--- config.mk ---
export PLATFORM = ihp-sg13g2
export DESIGN_NAME = wasm_call_ctrl
export DESIGN_NICKNAME = d
export VERILOG_FILES = /design/src/rtl/wasm_pkg.sv /design/src/rtl/wasm_call_ctrl.sv
export SDC_FILE = /design/constraint.sdc
export NUM_CORES = 1
export LEC_CHECK = 0
export ABC_AREA = 1
export BUFFER_PORTS_ARGS = -buffer_cell sg13g2_buf_2
export CAP_MARGIN = 15
export CORE_MARGIN = 20
export CORE_UTILIZATION = 25
export CTS_BUF_LIST = sg13g2_buf_2 sg13g2_buf_4 sg13g2_buf_8
export DETAILED_ROUTE_END_ITERATION = 6
export HOLD_SLACK_MARGIN = 0.1
export PLACE_DENSITY_LB_ADDON = 0.3
export SYNTH_ARGS = -nofsm -noshare
export SYNTH_HDL_FRONTEND = slang
export SYNTH_SLANG_ARGS = --single-unit
--- constraint.sdc ---
create_clock -name clk -period 2.4 [get_ports clk]
set_input_delay 0.36 -clock clk [delete_from_list [all_inputs] [get_ports clk]]
set_output_delay 0.36 -clock clk [all_outputs]
set_load 0.02 [all_outputs]
--- src/rtl/wasm_pkg.sv ---
// wasm_pkg: shared types for the WebAssembly call/return sequencer
package wasm_pkg;
  localparam int FRAME_AW = 16;
  typedef enum logic [2:0] {
    IDLE, CALL_PUSH, ZERO, RET_RD, RET_WR, RET_POP, FINISH, TRAP
  } call_state_t;
  typedef enum logic [2:0] {
    TRAP_NONE, TRAP_UNREACHABLE, TRAP_CALL_STACK_EXHAUSTED, TRAP_STACK_OVERFLOW
  } trap_t;
  typedef struct packed {
    logic [31:0]         return_pc;
    logic [FRAME_AW-1:0] locals_base;
  } frame_entry_t;
endpackage

--- src/rtl/wasm_call_ctrl.sv ---
// wasm_call_ctrl: call/return frame sequencer; WASM_CALL_STATS_EN adds max_depth output
module wasm_call_ctrl
  import wasm_pkg::*;
#(
  parameter int ADDR_W = 16,
  parameter int CNT_W  = 8
) (
  input  logic              clk,
  input  logic              rst_n,
  input  logic              call_req,
  input  logic [31:0]       call_target_pc,
  input  logic [31:0]       call_ret_pc,
  input  logic [CNT_W-1:0]  call_num_params,
  input  logic [CNT_W-1:0]  call_num_locals,
  input  logic              ret_req,
  input  logic [CNT_W-1:0]  ret_num_results,
  input  logic [ADDR_W-1:0] cur_sp,
  input  logic [ADDR_W-1:0] cur_locals_base,
  output logic              cs_push_en,
  output frame_entry_t      cs_push_data,
  output logic              cs_pop_en,
  input  frame_entry_t      cs_pop_data,
  input  logic              cs_full,
  input  logic              cs_empty,
  output logic [ADDR_W-1:0] os_addr,
  output logic              os_we,
  output logic [31:0]       os_wdata,
  input  logic [31:0]       os_rdata,
  output logic              pc_load,
  output logic [31:0]       new_pc,
  output logic [ADDR_W-1:0] new_sp,
  output logic [ADDR_W-1:0] new_locals_base,
  output logic              busy,
  output logic              done,
  output logic              halt,
  output trap_t             trap
`ifdef WASM_CALL_STATS_EN
  , output logic [7:0]      max_depth
`endif
);
  call_state_t state, nxt;
  logic [CNT_W-1:0] i, cnt_q, params_q;
  logic [31:0] tgt_q, ret_pc_q;
  logic [ADDR_W-1:0] sp_q, base_q;
  logic trap_done, last;
  assign last = i == cnt_q - CNT_W'(1);
  always_comb begin
    nxt = state;
    case (state)
      IDLE:      nxt = call_req ? (cs_full ? TRAP : CALL_PUSH) :
                       (ret_req && !cs_empty) ? (ret_num_results == '0 ? RET_POP : RET_RD) : IDLE;
      CALL_PUSH: nxt = cnt_q != '0 ? ZERO : FINISH;
      ZERO:      nxt = last ? FINISH : ZERO;
      RET_RD:    nxt = RET_WR;
      RET_WR:    nxt = last ? RET_POP : RET_RD;
      RET_POP:   nxt = FINISH;
      FINISH:    nxt = IDLE;
      TRAP:      nxt = TRAP;
      default:   nxt = IDLE;
    endcase
  end
  always_ff @(posedge clk or negedge rst_n)
    if (!rst_n) begin
      state <= IDLE;
      i <= '0;
      cnt_q <= '0;
      params_q <= '0;
      tgt_q <= '0;
      ret_pc_q <= '0;
      sp_q <= '0;
      base_q <= '0;
      new_pc <= '0;
      new_sp <= '0;
      new_locals_base <= '0;
      halt <= 1'b0;
      trap_done <= 1'b0;
    end else begin
      state <= nxt;
      halt <= state == IDLE && !call_req && ret_req && cs_empty;
      trap_done <= state == IDLE && call_req && cs_full;
      if (state == IDLE) begin
        i <= '0;
        sp_q <= cur_sp;
        base_q <= cur_locals_base;
        cnt_q <= call_req ? call_num_locals : ret_num_results;
        if (call_req) begin
          tgt_q <= call_target_pc;
          ret_pc_q <= call_ret_pc;
          params_q <= call_num_params;
        end
      end
      if (state == ZERO || state == RET_WR) i <= last ? '0 : i + CNT_W'(1);
      if (state == CALL_PUSH) begin
        new_pc <= tgt_q;
        new_locals_base <= sp_q - ADDR_W'(params_q);
        new_sp <= sp_q + ADDR_W'(cnt_q);
      end
      if (state == RET_POP) begin
        new_pc <= cs_pop_data.return_pc;
        new_locals_base <= ADDR_W'(cs_pop_data.locals_base);
        new_sp <= base_q + ADDR_W'(cnt_q);
      end
    end
  // Return copy reads the callee's top results and writes them at the callee base, ascending
  assign os_addr = state == ZERO   ? sp_q + ADDR_W'(i) :
                   state == RET_RD ? sp_q - ADDR_W'(cnt_q) + ADDR_W'(i) :
                   state == RET_WR ? base_q + ADDR_W'(i) : '0;
  assign os_we = state == ZERO || state == RET_WR;
  assign os_wdata = state == RET_WR ? os_rdata : '0;
  assign cs_push_en = state == CALL_PUSH;
  assign cs_push_data = '{return_pc: ret_pc_q, locals_base: FRAME_AW'(base_q)};
  assign cs_pop_en = state == RET_POP;
  assign pc_load = state == FINISH;
  assign done = state == FINISH || halt || trap_done;
  assign busy = state != IDLE;
  assign trap = state == TRAP ? TRAP_CALL_STACK_EXHAUSTED : TRAP_NONE;
`ifdef WASM_CALL_STATS_EN
  logic [15:0] depth;
  always_ff @(posedge clk or negedge rst_n)
    if (!rst_n) begin
      depth <= '0;
      max_depth <= '0;
    end else begin
      depth <= depth + 16'(cs_push_en) - 16'(cs_pop_en);
      if (cs_push_en && max_depth != 8'hff && depth + 16'd1 > 16'(max_depth)) max_depth <= max_depth + 8'd1;
    end
`endif
endmodule
Word-level counts from Yosys, hierarchy flattened
Cells that the tools add are included.
{"block": "totals", "reg_bits": 189, "ramBits": 0, "mem_count": 0, "latchBits": 0, "rom_bits": 0}
{"block": "op_classes", "n_lt_le_gt_ge": 0, "mul": 0, "n_eq_ne": 8, "bitwise_logic": 0, "n_mux": 23, "add_sub_neg": 9, "div_mod_pow": 0, "shift": 0, "reduce_logical": 18}
{"cell": "16-bit two-way mux", "count": 7}
{"cell": "32-bit two-way mux", "count": 3}
{"cell": "16-bit by 8-bit adder with 16-bit output", "count": 5}
{"cell": "8-bit two-way mux", "count": 4}
{"cell": "16-bit by 8-bit subtractor with 16-bit output", "count": 2}
{"cell": "3-bit case mux with 8 select lines", "count": 1}
{"cell": "3-bit two-way mux", "count": 7}
{"cell": "3-bit == test (second input constant)", "count": 4}
{"cell": "8-bit by 1-bit adder with 8-bit output (second input constant)", "count": 1}
{"cell": "8-bit == test", "count": 1}
{"cell": "8-bit zero test", "count": 1}
{"cell": "8-bit nonzero test", "count": 1}
{"cell": "8-bit by 1-bit subtractor with 8-bit output (second input constant)", "count": 1}
{"cell": "3-bit by 2-bit == test with 1-bit output (second input constant)", "count": 2}
{"cell": "1-bit logical AND", "count": 6}
{"cell": "2-bit nonzero test", "count": 2}
{"cell": "3-bit by 1-bit == test with 1-bit output (second input constant)", "count": 1}
{"cell": "3-bit zero test", "count": 1}
{"cell": "1-bit logical OR", "count": 3}
{"cell": "3-bit nonzero test", "count": 1}
{"cell": "1-bit zero test", "count": 2}
{"cell": "2-bit two-way mux", "count": 1}
{"cell": "2-bit AND reduction", "count": 1}

Depth between registers and ports, before layout
Gate-level depths: netlist (run 1).
{"block": "logic_depth", "ltp_word": 5, "depth_mapped": 25, "mapped_depth_nobuf": 24}

Least setup slack after synthesis (run 1)
Ideal clock, no wire load.
{"block": "synth_path", "kind": "register -> output", "start": "reg i[2]", "end": "out os_addr[12]", "slack_ns": 0.136, "t_arrival_ns": 1.904, "required_time_ns": 2.040, "path_buffers": 1, "stages_incl_launch_ff": 19, "cell_sequence": "dfrbpq_1 buf_4 xnor2_1 xnor2_1 xor2_1 o21ai_1 nand2_1 nand2_1 nand2_1 nand2_2 nand2_1 nand2_2 nand2_1 a22oi_1 nand3_1 o21ai_1 a21oi_1 o21ai_1 nand3_1"}
{"block": "synth_via", "elab_chain_cells": 4, "elab_cells_between_ends": 6, "classes_between": "add/sub: 3; mux: 3"}
{"element": "from (decl)", "line_no": "wasm_call_ctrl.sv:42", "rtl": "logic [CNT_W-1:0] i, cnt_q, params_q;"}
{"element": "from (signal assigned)", "line_no": "wasm_call_ctrl.sv:92", "rtl": "if (state == ZERO || state == RET_WR) i <= last ? '0 : i + CNT_W'(1);"}
{"element": "16-bit by 8-bit adder with 16-bit output", "line_no": "wasm_call_ctrl.sv:107", "rtl": "state == RET_WR ? base_q + ADDR_W'(i) : '0;"}
{"element": "16-bit two-way mux", "line_no": "wasm_call_ctrl.sv:107"}
{"element": "16-bit two-way mux", "line_no": "wasm_call_ctrl.sv:106", "rtl": "state == RET_RD ? sp_q - ADDR_W'(cnt_q) + ADDR_W'(i) :"}
{"element": "16-bit two-way mux (*)", "line_no": "wasm_call_ctrl.sv:105", "rtl": "assign os_addr = state == ZERO ? sp_q + ADDR_W'(i) :"}
{"element": "to (decl)", "line_no": "wasm_call_ctrl.sv:25", "rtl": "output logic [ADDR_W-1:0] os_addr,"}
Every way passes the cells marked *; elsewhere a longest branch is shown, timed or not.

Final worst setup path (run 1)
{"block": "layout_path", "start": "reg i[1]", "end": "out os_addr[15]"}
Same word-level chain as after synthesis.

==> results.md, run 1 <==
- Outcome: finished with violations
- Failing checks: max-fanout violations, negative setup slack
- Clock Sinks: 189
- CP Capture Point: os_addr[15]
- Crit path time final: 2.78 ns
- Actual slew at the worst max-slew pin: approximately 0.42 ns
- Max Root-Sink Buffers: 3
- Sequential area share after synthesis: 0.479
- Fin. max-slew vios: 0
- Die H: 318 microns
- Yosys Warn Count: 1
- Std-Cell Rows: a little over 70
- Required @ worst endpoint: around 2.0 ns
- Setup TNS: -2.78 ns
- Most Crowded Layer GR: Metal2
- RSZ-0062 raised after global routing: yes
- CTS tree: built
- Flops & latches, synth: 189
- Max-fanout violation count: 1
- Clock Skews: about 0.0090 ns
- Peak supply drop: roughly 6600 uV
- Final WL: between 60 and 70 mm
- Final RePlAce weighted congestion: just under 0.6
- Clock Root Buffer: buf_8
- Vias in the first global route: around 11000
- Crit-path most repeated cell: nand2_2
- Worst Path Buf+Inv: 5
- Drc violations: 0
- R2R setup slack: between 0.1 and 0.15 ns
- Pre-antenna DRT Iters: 5
- NetSw: approximately 1.2 mW
- Ant. Diodes: 0
- Final #Nets: 2133
- Per-cell routed wire length: 31.5 microns
- Worst setup path start: i[1]
- Routing usage on Metal3: 0.126
- Reg power frac: 0.587
- Switching Fraction: 0.173
- Worst Hold Class: primary input to register
- Final Hold Viols: 0
- Critical-path top delay cell: dfrbpq_2
- Worst-Skew Late Latency: between 0.3 and 0.4 ns
- Non-Filler Instances: a little under 2000
- FF-to-FF Start: state[0]
- Final Cycle Share: 1.16
- Htree depth: 5
- Area growth, synth to finish: 33.4%
- Max Cap Viol: 0
- Initial DRC count: between 400 and 500
- Leak: 3230 nW
- Top delay family on crit path: simple AND/OR/NAND/NOR gates
- Initial Util: 0.256
- Cell Count Post-Placement: 1814
- Post-route ant nets: 0
- Ys flop type: dfrbpq_1
- R2R depth: 22
- Total die area: 101000 sq um
- Post-DP HPWL: between 50 and 60 mm
- Critical path peak fanout: 3
- Slowest Stage Delay on Critical Path: 0.20 ns
- CP startpoint kind: register
- Post-DP Area: 23800 sq um
- Critical Path Sink Type: primary output
- Via count: 10900
- Mapped Cells: 1288
- GRT Metal4 Usage: 0.00288
- Die W: 318 microns
- Fmax: roughly 0.36 GHz
- Share of power burned in combinational logic: 0.064
- Pwr Density: ~270 nW/um^2
- Clock Power Share: 0.349
- Core footprint: 75500 sq um
- Final WS setup: -0.384 ns
- Clock edge transition at the registers on the reported setup and hold paths: around 0.030 ns
- Rel. slew slack: 0.834
- Vias per cell: approximately 5.6
- Total global-route track usage: 0.0772
- Synth Cell Area: about 19000 sq um
- CP Class: register to primary output
- Reg-to-reg endpoint: new_sp[15]
- First-pass GRT wire length: just under 90 mm
- I/O Buffers: approximately 370
- Routing usage on Metal2: 0.186
- CTS Buf Count: between 40 and 50
- Cell Int Power: ~5.8 mW
- Crit. path cell count: 27
- Initial antenna violation count: 0
- Final core utilization: 0.341
- Cell variety after synth: 33
- Overflow after GRT: 0
- Final setup viols: 10
- Syn_area_per_cell: approximately 15 sq um
- Setup slack after placement: -0.148 ns
- # IOs: about 380
- Design Area, Final: approximately 26000 sq um
- Worst path arrival time: roughly 2.4 ns
- Largest net degree at the start of global routing: 17
- Tapcells inserted: 0
- Share of cells above drive strength 1: 0.281
cell type report:
type	count	area [sq um]
tie cells	2	14.5
clock buffers	49	1160
inverters	122	679
flip-flops and latches	189	9270
repair buffers	659	5680
multi-input cells	904	8940
clock inverters	3	16.3
fillers	5073	49800
cells in the mapped netlist, drive strengths merged, types with 21 or more instances:
library cell	n	share of area
mux2	75	0.070
buf	72	0.032
nand3	69	0.032
dfrbpq	189	0.48
nor2b	44	0.021
nor2	136	0.053
inv	122	0.035
o21ai	76	0.036
a22oi	21	0.012
nand2	257	0.10
a21oi	100	0.048
xnor2	45	0.034
tightest hold or removal path: stages:
cell	delay (ns)
buf_2	0.05
nor2_1	0.03
a21oi_1	0.03
power groups by stage:
stage | Combinational (mW) | Clock, mW | Sequential, mW
2_1_floorplan | 0.177 | 0 | 4.18
3_3_place_gp | 0.429 | 0 | 4.18
3_5_place_dp | 0.433 | 0 | 4.18
4_1_cts | 0.450 | 2.53 | 4.14
5_1_grt | 0.503 | 2.65 | 4.14
6_report | 0.455 | 2.47 | 4.14
cell usage in the layout (no fill, tap or decap), types with 5 or more instances in the layout:
cell type  netlist  routed
nor2b_1         44      43
buf_2            5     397
inv_1          120     119
mux2_1          75      75
inv_2            2       5
buf_8            4      58
xnor2_1         45      45
buf_1           59     249
nand2_1        240     222
nor3_1          16      13
dfrbpq_1       189     185
nand2b_1        18      18
a22oi_1         21      21
xor2_1          18      18
nand2_2         17      35
a21oi_2          3      18
nand4_1          8       8
a21oi_1         97      82
nand3_1         69      69
o21ai_1         76      76
nor2_1         128     122
nand3b_1         8       8
nor2_2           8      14
metrics by stage:
step / hold slack [ns] / total power, mW
detailed placement: 0.290 / 4.61
global route: 0.176 / 7.30
global placement: 0.286 / 4.61
finish: 0.220 / 7.07
floorplan: 0.282 / 4.35
CTS: 0.168 / 7.12
worst min path at each step:
stage,cells past startpoint,slack (ns),end,from
2_1_floorplan,2,0.28,params_q[3],params_q[3]
3_3_place_gp,2,0.29,new_sp[15],new_sp[15]
3_5_place_dp,2,0.29,new_sp[10],new_sp[10]
4_1_cts,3,0.17,new_pc[4],cs_pop_data[20]
5_1_grt,3,0.18,new_pc[4],cs_pop_data[20]
6_report,3,0.22,sp_q[14],cur_sp[14]
state kept, by name, summed over array words and instances (netlist names):
signal,count
state,3
trap_done,1
sp_q,16
new_locals_base,16
params_q,8
cnt_q,8
ret_pc_q,32
tgt_q,32
base_q,16
new_sp,16
halt,1
i,8
new_pc,32
routing by layer:
metal / vias to the layer above / wire [microns]
Metal1: 5608 / -
Metal2: 5092 / 32200
Metal3: 173 / 27200
Metal4: 2 / 1400
Metal5: - / 1
cell families (layout without fill, tap and decap cells):
group,count (synthesis),count (layout),synth area share
and+or+nand+nor,564,564,0.237
AOI/OAI and AO/OA,202,202,0.0988
buffers and inverters,194,833,0.0670
DFF,189,189,0.479
muxes,75,75,0.0705
xor gates and xnor gates,63,63,0.0474
other,1,2,0.000376
timing repair:
item                       4_1_cts  5_1_grt
setup endpoints to repair       10       26
resized for setup               46       33
setup buffers                   74       27
hold endpoints to repair         0        0
hold buffers                     0        0
pin swaps                       23       37
Note: power is estimated with default switching activity, not from simulation.
==> run 2: changes to the inputs <==
CELL_PAD_IN_SITES_DETAIL_PLACEMENT = 1   (was default)
CELL_PAD_IN_SITES_GLOBAL_PLACEMENT = 2   (was default)
==> results.md, run 2 (synthesized netlist as in run 1, its figures left out) <==
- Via count: 10600 (-2.9%)
- Core footprint: 75500 sq um (unchanged)
- Worst path arrival time: 2.41 ns (about the same)
- Worst-Skew Late Latency: 0.32 ns (about the same)
- Crit path time final: 2.77 ns (-0.0139 ns)
- Initial Util: 0.256 (unchanged)
- CP Capture Point: os_addr[15]
- R2R depth: 19 (-14%)
- Die W: 318 microns (unchanged)
- Setup slack after placement: -0.194 ns (-0.0458 ns)
- Share of cells above drive strength 1: 0.288 (+0.00638)
- Post-DP HPWL: 52.2 mm (+3.8%)
- Actual slew at the worst max-slew pin: 0.458 ns (+0.0432 ns)
- Max-fanout violation count: 1 (unchanged)
- Htree depth: 5 (unchanged)
- I/O Buffers: 373 (unchanged)
- Final WL: 63.5 mm (+4.6%)
- R2R setup slack: 0.16 ns (+0.04 ns)
- Std-Cell Rows: 72 (unchanged)
- Critical path peak fanout: 7 (+4)
- CP startpoint kind: register
- Rel. slew slack: 0.817 (-0.0172)
- Largest net degree at the start of global routing: 17 (unchanged)
- Final RePlAce weighted congestion: 0.591 (+0.73%)
- Routing usage on Metal3: 0.136 (+0.0104)
- Leak: 3080 nW (-4.7%)
- Clock edge transition at the registers on the reported setup and hold paths: 0.03 ns (about the same)
- Initial DRC count: 346 (-16%)
- Failing checks: max-fanout violations, negative setup slack
- Reg-to-reg endpoint: new_sp[13]
- Tapcells inserted: 0 (unchanged)
- Max Root-Sink Buffers: 3 (unchanged)
- Clock Root Buffer: buf_8
- Drc violations: 0 (unchanged)
- Pre-antenna DRT Iters: 4 (-1)
- Required @ worst endpoint: 2.04 ns (about the same)
- CP Class: register to primary output
- Final Hold Viols: 0 (unchanged)
- Vias in the first global route: 12000 (+4.8%)
- Routing usage on Metal2: 0.194 (+0.00839)
- Post-DP Area: 23500 sq um (-1.1%)
- Setup TNS: -2.36 ns (+0.423 ns)
- Largest registers: new_pc: 32 flops, ret_pc_q: 32 flops, tgt_q: 32 flops
- Overflow after GRT: 0 (unchanged)
- Worst hold slack: 0.206 ns (-0.0135 ns)
- Outcome: finished with violations
- Fin. max-slew vios: 0 (unchanged)
- CTS Buf Count: 49 (unchanged)
- Fmax: 0.361 GHz (+0.50%)
- Area growth, synth to finish: 33.4% (about the same)
- Peak supply drop: 10700 uV (+62%)
- FF-to-FF Start: state[1]
- GRT Metal4 Usage: 0.00322 (+0.000334)
- Final WS setup: -0.370 ns (+0.0139 ns)
- Initial antenna violation count: 0 (unchanged)
- # IOs: 376 (unchanged)
- Final #Nets: 2125 (-0.38%)
- Total global-route track usage: 0.0820 (+0.00485)
- Worst Hold Class: primary input to register
- RSZ-0062 raised after global routing: yes
- Commonest non-fill, non-tap cells in the layout: buf_2, buf_1, nand2_1, dfrbpq_1
- Design Area, Final: 25800 sq um (about the same)
- CTS tree: built
- Ant. Diodes: 0 (unchanged)
- Clock Skews: 0.00711 ns (-0.00194 ns)
- Post-route ant nets: 0 (unchanged)
- Total Power: 7.08 mW (+0.12%)
- Per-cell routed wire length: 33.1 microns (+5.0%)
- Die H: 318 microns (unchanged)
- Final setup viols: 10 (unchanged)
- Max Cap Viol: 0 (unchanged)
- Critical Path Sink Type: primary output
- Vias per cell: 5.50 (-2.5%)
- First-pass GRT wire length: 93.0 mm (+5.9%)
- Final Cycle Share: 1.15 (-0.00579)
- Clock Sinks: 189 (unchanged)
- Pwr Density: 275 nW/um^2 (about the same)
- Most common cell after layout, fill and taps aside: buf_2
- Most Crowded Layer GR: Metal2
- Worst setup path start: i[1]
- Total die area: 101000 sq um (unchanged)
==> run 2: cell types whose count changed in the layout (fill, tap and decap cells not counted), sizes merged <==
cell  delta
buf      -8
==> run 2: worst min path at each step <==
stage,endpoint,cells past startpoint,slack [ns],start
after floorplan,params_q[3],2,0.28,params_q[3]
after global placement,new_sp[15],2,0.29,new_sp[15]
after detailed placement,new_sp[15],2,0.29,new_sp[15]
after CTS,halt,3,0.17,cs_empty
after global routing,halt,3,0.18,cs_empty
final,halt,3,0.21,cs_empty
==> run 2: final cells by class <==
| type | count | area, sq um |
|---|---|---|
| Tie cell | 2 | 14.5 |
| Inverter | 122 | 673 |
| Multi-Input combinational cell | 904 | 8980 |
| Clock buffer | 49 | 1160 |
| Fill cell | 5595 | 49700 |
| Timing Repair Buffer | 651 | 5650 |
| Clock inverter | 3 | 16.3 |
| Sequential cell | 189 | 9270 |
==> run 2: where the power goes <==
group          internal [mW]  total, mW  switching, mW
logic                  0.213      0.453          0.240
clock network           1.50       2.48          0.972
registers               4.12       4.15         0.0264
total                   5.83       7.08           1.24
==> run 2: through the flow <==
| stage | cells | util |
|---|---|---|
| 6_report | 1920 | 0.341 |
| 5_1_grt | 1920 | 0.341 |
| 2_1_floorplan | 1289 | - |
| 3_5_place_dp | 1779 | 0.312 |
| 3_3_place_gp | 1779 | 0.312 |
| 4_1_cts | 1939 | 0.341 |
==> run 2: worst max-delay path, cell delays in order, from the launching register on <==
cell and delay [ns]:
dfrbpq_2 0.22, xnor2_1 0.15, nand2_2 0.09, o21ai_1 0.08, xor2_1 0.12, o21ai_1 0.15, nand2_1 0.09, nand2_2 0.05
nand2_2 0.06, nand2_2 0.04, nand2_2 0.07, nand2_2 0.04, nand3_1 0.11, nand2_2 0.06, nand4_1 0.09, nand2_1 0.07
nand3_1 0.14, nand2_2 0.08, nand2_2 0.06, nand2_2 0.04, nand2_2 0.04, nand3_1 0.05, nand2_2 0.10, buf_8 0.10
==> run 2: repair_timing <==
| item | in CTS | in global routing |
|---|---|---|
| pin swaps | 21 | 38 |
| setup endpoints to repair | 15 | 33 |
| hold buffers | 0 | 0 |
| setup buffers | 123 | 41 |
| resized for setup | 54 | 41 |
| hold endpoints to repair | 0 | 0 |
==> run 2: per-layer routing <==
layer   part of all wire  wire, microns  vias to the layer above
Metal3              0.46          29200                       70
Metal2              0.53          33600                     4896
Metal1                 -              -                     5593
Metal5                 0              0                        -
Metal4             0.013            803                        0
==> run 3: changes to the inputs <==
GPL_TIMING_DRIVEN = 0   (was default)
==> results.md, run 3 (synthesized netlist as in run 1, its figures left out) <==
- Reg-to-reg endpoint: new_sp[6]
- RSZ-0062 raised after global routing: yes
- Max Cap Viol: 0 (unchanged)
- Vias per cell: 5.62 (+2.1%)
- Worst-Skew Late Latency: 0.32 ns (about the same)
- Largest registers: new_pc: 32 flops, ret_pc_q: 32 flops, tgt_q: 32 flops
- Switching Fraction: 0.177 (+0.00200)
- Hold Crit Start: cs_empty
- Initial Util: 0.256 (unchanged)
- Clock Skews: 0.00679 ns (-0.000317 ns)
- Share of power burned in combinational logic: 0.068 (+0.004)
- Clock edge transition at the registers on the reported setup and hold paths: 0.03 ns (about the same)
- Die H: 318 microns (unchanged)
- Max-fanout violation count: 1 (unchanged)
- Vias in the first global route: 12200 (+1.9%)
- Pre-antenna DRT Iters: 4 (unchanged)
- Final Hold Viols: 0 (unchanged)
- Drc violations: 0 (unchanged)
- Critical path peak fanout: 7 (unchanged)
- NetSw: 1.26 mW (+1.6%)
- First-pass GRT wire length: 101 mm (+8.6%)
- Worst path arrival time: 2.55 ns (+0.14 ns)
- Die W: 318 microns (unchanged)
- Total die area: 101000 sq um (unchanged)
- Max Root-Sink Buffers: 3 (unchanged)
- Largest net degree at the start of global routing: 17 (unchanged)
- Peak supply drop: 6440 uV (-40%)
- Cell Int Power: 5.85 mW (+0.23%)
- Hold path depth: 3 (unchanged)
- Fill cells: 5560 (-0.63%)
- Via count: 10900 (+3.5%)
- Crit path time final: 2.91 ns (+0.145 ns)
- I/O Buffers: 372 (-0.27%)
- CTS Buf Count: 49 (unchanged)
- CP Class: register to primary output
- CP startpoint kind: register
- Final WL: 69.9 mm (+10%)
- Tapcells inserted: 0 (unchanged)
- FF-to-FF Start: state[0]
- Design Area, Final: 26100 sq um (+1.3%)
- Post-route ant nets: 0 (unchanged)
- Final Cycle Share: 1.21 (+0.0602)
- Final WS setup: -0.515 ns (-0.145 ns)
- Hold Path Sink: halt
- Core footprint: 75500 sq um (unchanged)
- Required @ worst endpoint: 2.04 ns (about the same)
- CTS tree: built
- Rel. slew slack: 0.806 (-0.0110)
- Final #Nets: 2150 (+1.2%)
- Final RePlAce weighted congestion: 0.594 (+0.49%)
- Area growth, synth to finish: 35.1%
- Clock Power Share: 0.349 (about the same)
- Total global-route track usage: 0.0903 (+0.00827)
- Htree depth: 5 (unchanged)
- Per-cell routed wire length: 36.0 microns (+8.7%)
- Most common cell after layout, fill and taps aside: buf_2
- Commonest non-fill, non-tap cells in the layout: buf_2, buf_1, nand2_1, dfrbpq_1, nor2_1
- Failing checks: max-fanout violations, negative setup slack
- Clock Sinks: 189 (unchanged)
- Share of cells above drive strength 1: 0.288 (+0.000932)
- Initial antenna violation count: 0 (unchanged)
- Actual slew at the worst max-slew pin: 0.486 ns (+0.0277 ns)
- R2R setup slack: -0.06 ns (-0.22 ns)
- Hold buffer count at CTS: 0 (unchanged)
- R2R depth: 29 (+10)
- Overflow after GRT: 0 (unchanged)
- # IOs: 376 (unchanged)
- Post-DP HPWL: 56.1 mm (+7.5%)
- Worst hold slack: 0.210 ns (+0.00334 ns)
- DR WL Metal3: 31.8 mm (+9.1%)
- Std-Cell Rows: 72 (unchanged)
- Ant. Diodes: 0 (unchanged)
- Fmax: 0.343 GHz (-5.0%)
- Clock Root Buffer: buf_8
- Final setup viols: 11 (+1)
- Routed wl Metal4: 1.05 mm (+31%)
- Initial DRC count: 442 (+28%)
- Reg power frac: 0.583 (-0.003)
- Worst Hold Class: primary input to register
- Leak: 3070 nW (-0.40%)
- Critical Path Sink Type: primary output
- Pwr Density: 272 nW/um^2 (-0.79%)
- Setup TNS: -3.70 ns (-1.34 ns)
- Metal2 WL: 37.1 mm (+10%)
- Fin. max-slew vios: 0 (unchanged)
- Post-DP Area: 23300 sq um (-1.1%)
- Outcome: finished with violations
[run 3: cell types whose count changed in the layout (fill, tap and decap cells not counted), moves of 2 or more]
cell and change:
dfrbpq_2 +4, dfrbpq_1 -4, buf_2 -4, nand2_1 -5, nor3_1 +2, nand2_2 +5, buf_8 +8, nor3_2 -2
buf_4 -3, buf_1 +23
[run 3: critical path: stages (launching register included)]
cell and delay [ns]:
dfrbpq_2 0.20, buf_8 0.09, xnor2_1 0.11, nand2_2 0.09
o21ai_1 0.09, xor2_1 0.13, o21ai_1 0.16, nand2_1 0.09
nand2_2 0.05, nand2_2 0.06, nand2_2 0.05, nand2_2 0.06
nand2_2 0.04, nand2_2 0.05, a22oi_1 0.16, nand3_1 0.19
o21ai_1 0.19, buf_1 0.11, buf_1 0.06, o21ai_1 0.05
nand3_1 0.06, buf_4 0.12
[run 3: worst max-delay path by stage]
stage	from	end	slack [ns]	depth (start not counted)
final	i[1]	os_addr[12]	-0.51	21
after global routing	i[6]	os_addr[12]	-0.73	15
after CTS	i[1]	os_addr[14]	-0.49	22
after floorplan	i[2]	os_addr[12]	0.14	18
after global placement	rst_n	new_locals_base[5]	-0.83	1
after detailed placement	state[0]	cs_pop_en	-0.69	15
[run 3: area by class of cell]
class	count	area [sq um]	area share
tie	2	14.5	0.000556
sequential	189	9280	0.355
inverter	122	675	0.0259
clock inverter	3	16.3	0.000626
timing repair buffer	606	5320	0.204
multi-input combinational	904	8980	0.344
clock buffer	49	1160	0.0443
buffer	70	653	0.0250
[run 3: per-stage QoR]
| step | utilization | instances | setup WS, ns | power, mW |
|---|---|---|---|---|
| floorplan | - | 1289 | 0.136 | 4.35 |
| global placement | 0.301 | 1661 | -0.831 | 4.60 |
| detailed placement | 0.308 | 1741 | -0.694 | 4.59 |
| CTS | 0.344 | 1966 | -0.487 | 7.15 |
| global route | 0.346 | 1945 | -0.728 | 7.33 |
| finish | 0.346 | 1945 | -0.515 | 7.11 |
[run 3: per-layer routing]
layer,GRT usage,share of wire,up-vias
Metal1,-,-,5649
Metal2,0.218,0.53,5164
Metal3,0.149,0.45,111
Metal4,0.00121,0.015,0
Metal5,0,0,-
[run 3: timing repair]
action | 4_1_cts | 5_1_grt
gates resized for setup | 57 | 68
setup buffers | 180 | 54
endpoints found under the setup margin | 64 | 61
pin swaps | 30 | 54
[run 3: power groups by stage]
stage / registers (mW) / logic (mW) / clock network [mW]
after floorplan: 4.18 / 0.177 / 0
after global placement: 4.20 / 0.398 / 0
final: 4.14 / 0.484 / 2.48
after CTS: 4.14 / 0.483 / 2.52
after detailed placement: 4.17 / 0.422 / 0
after global routing: 4.14 / 0.542 / 2.65
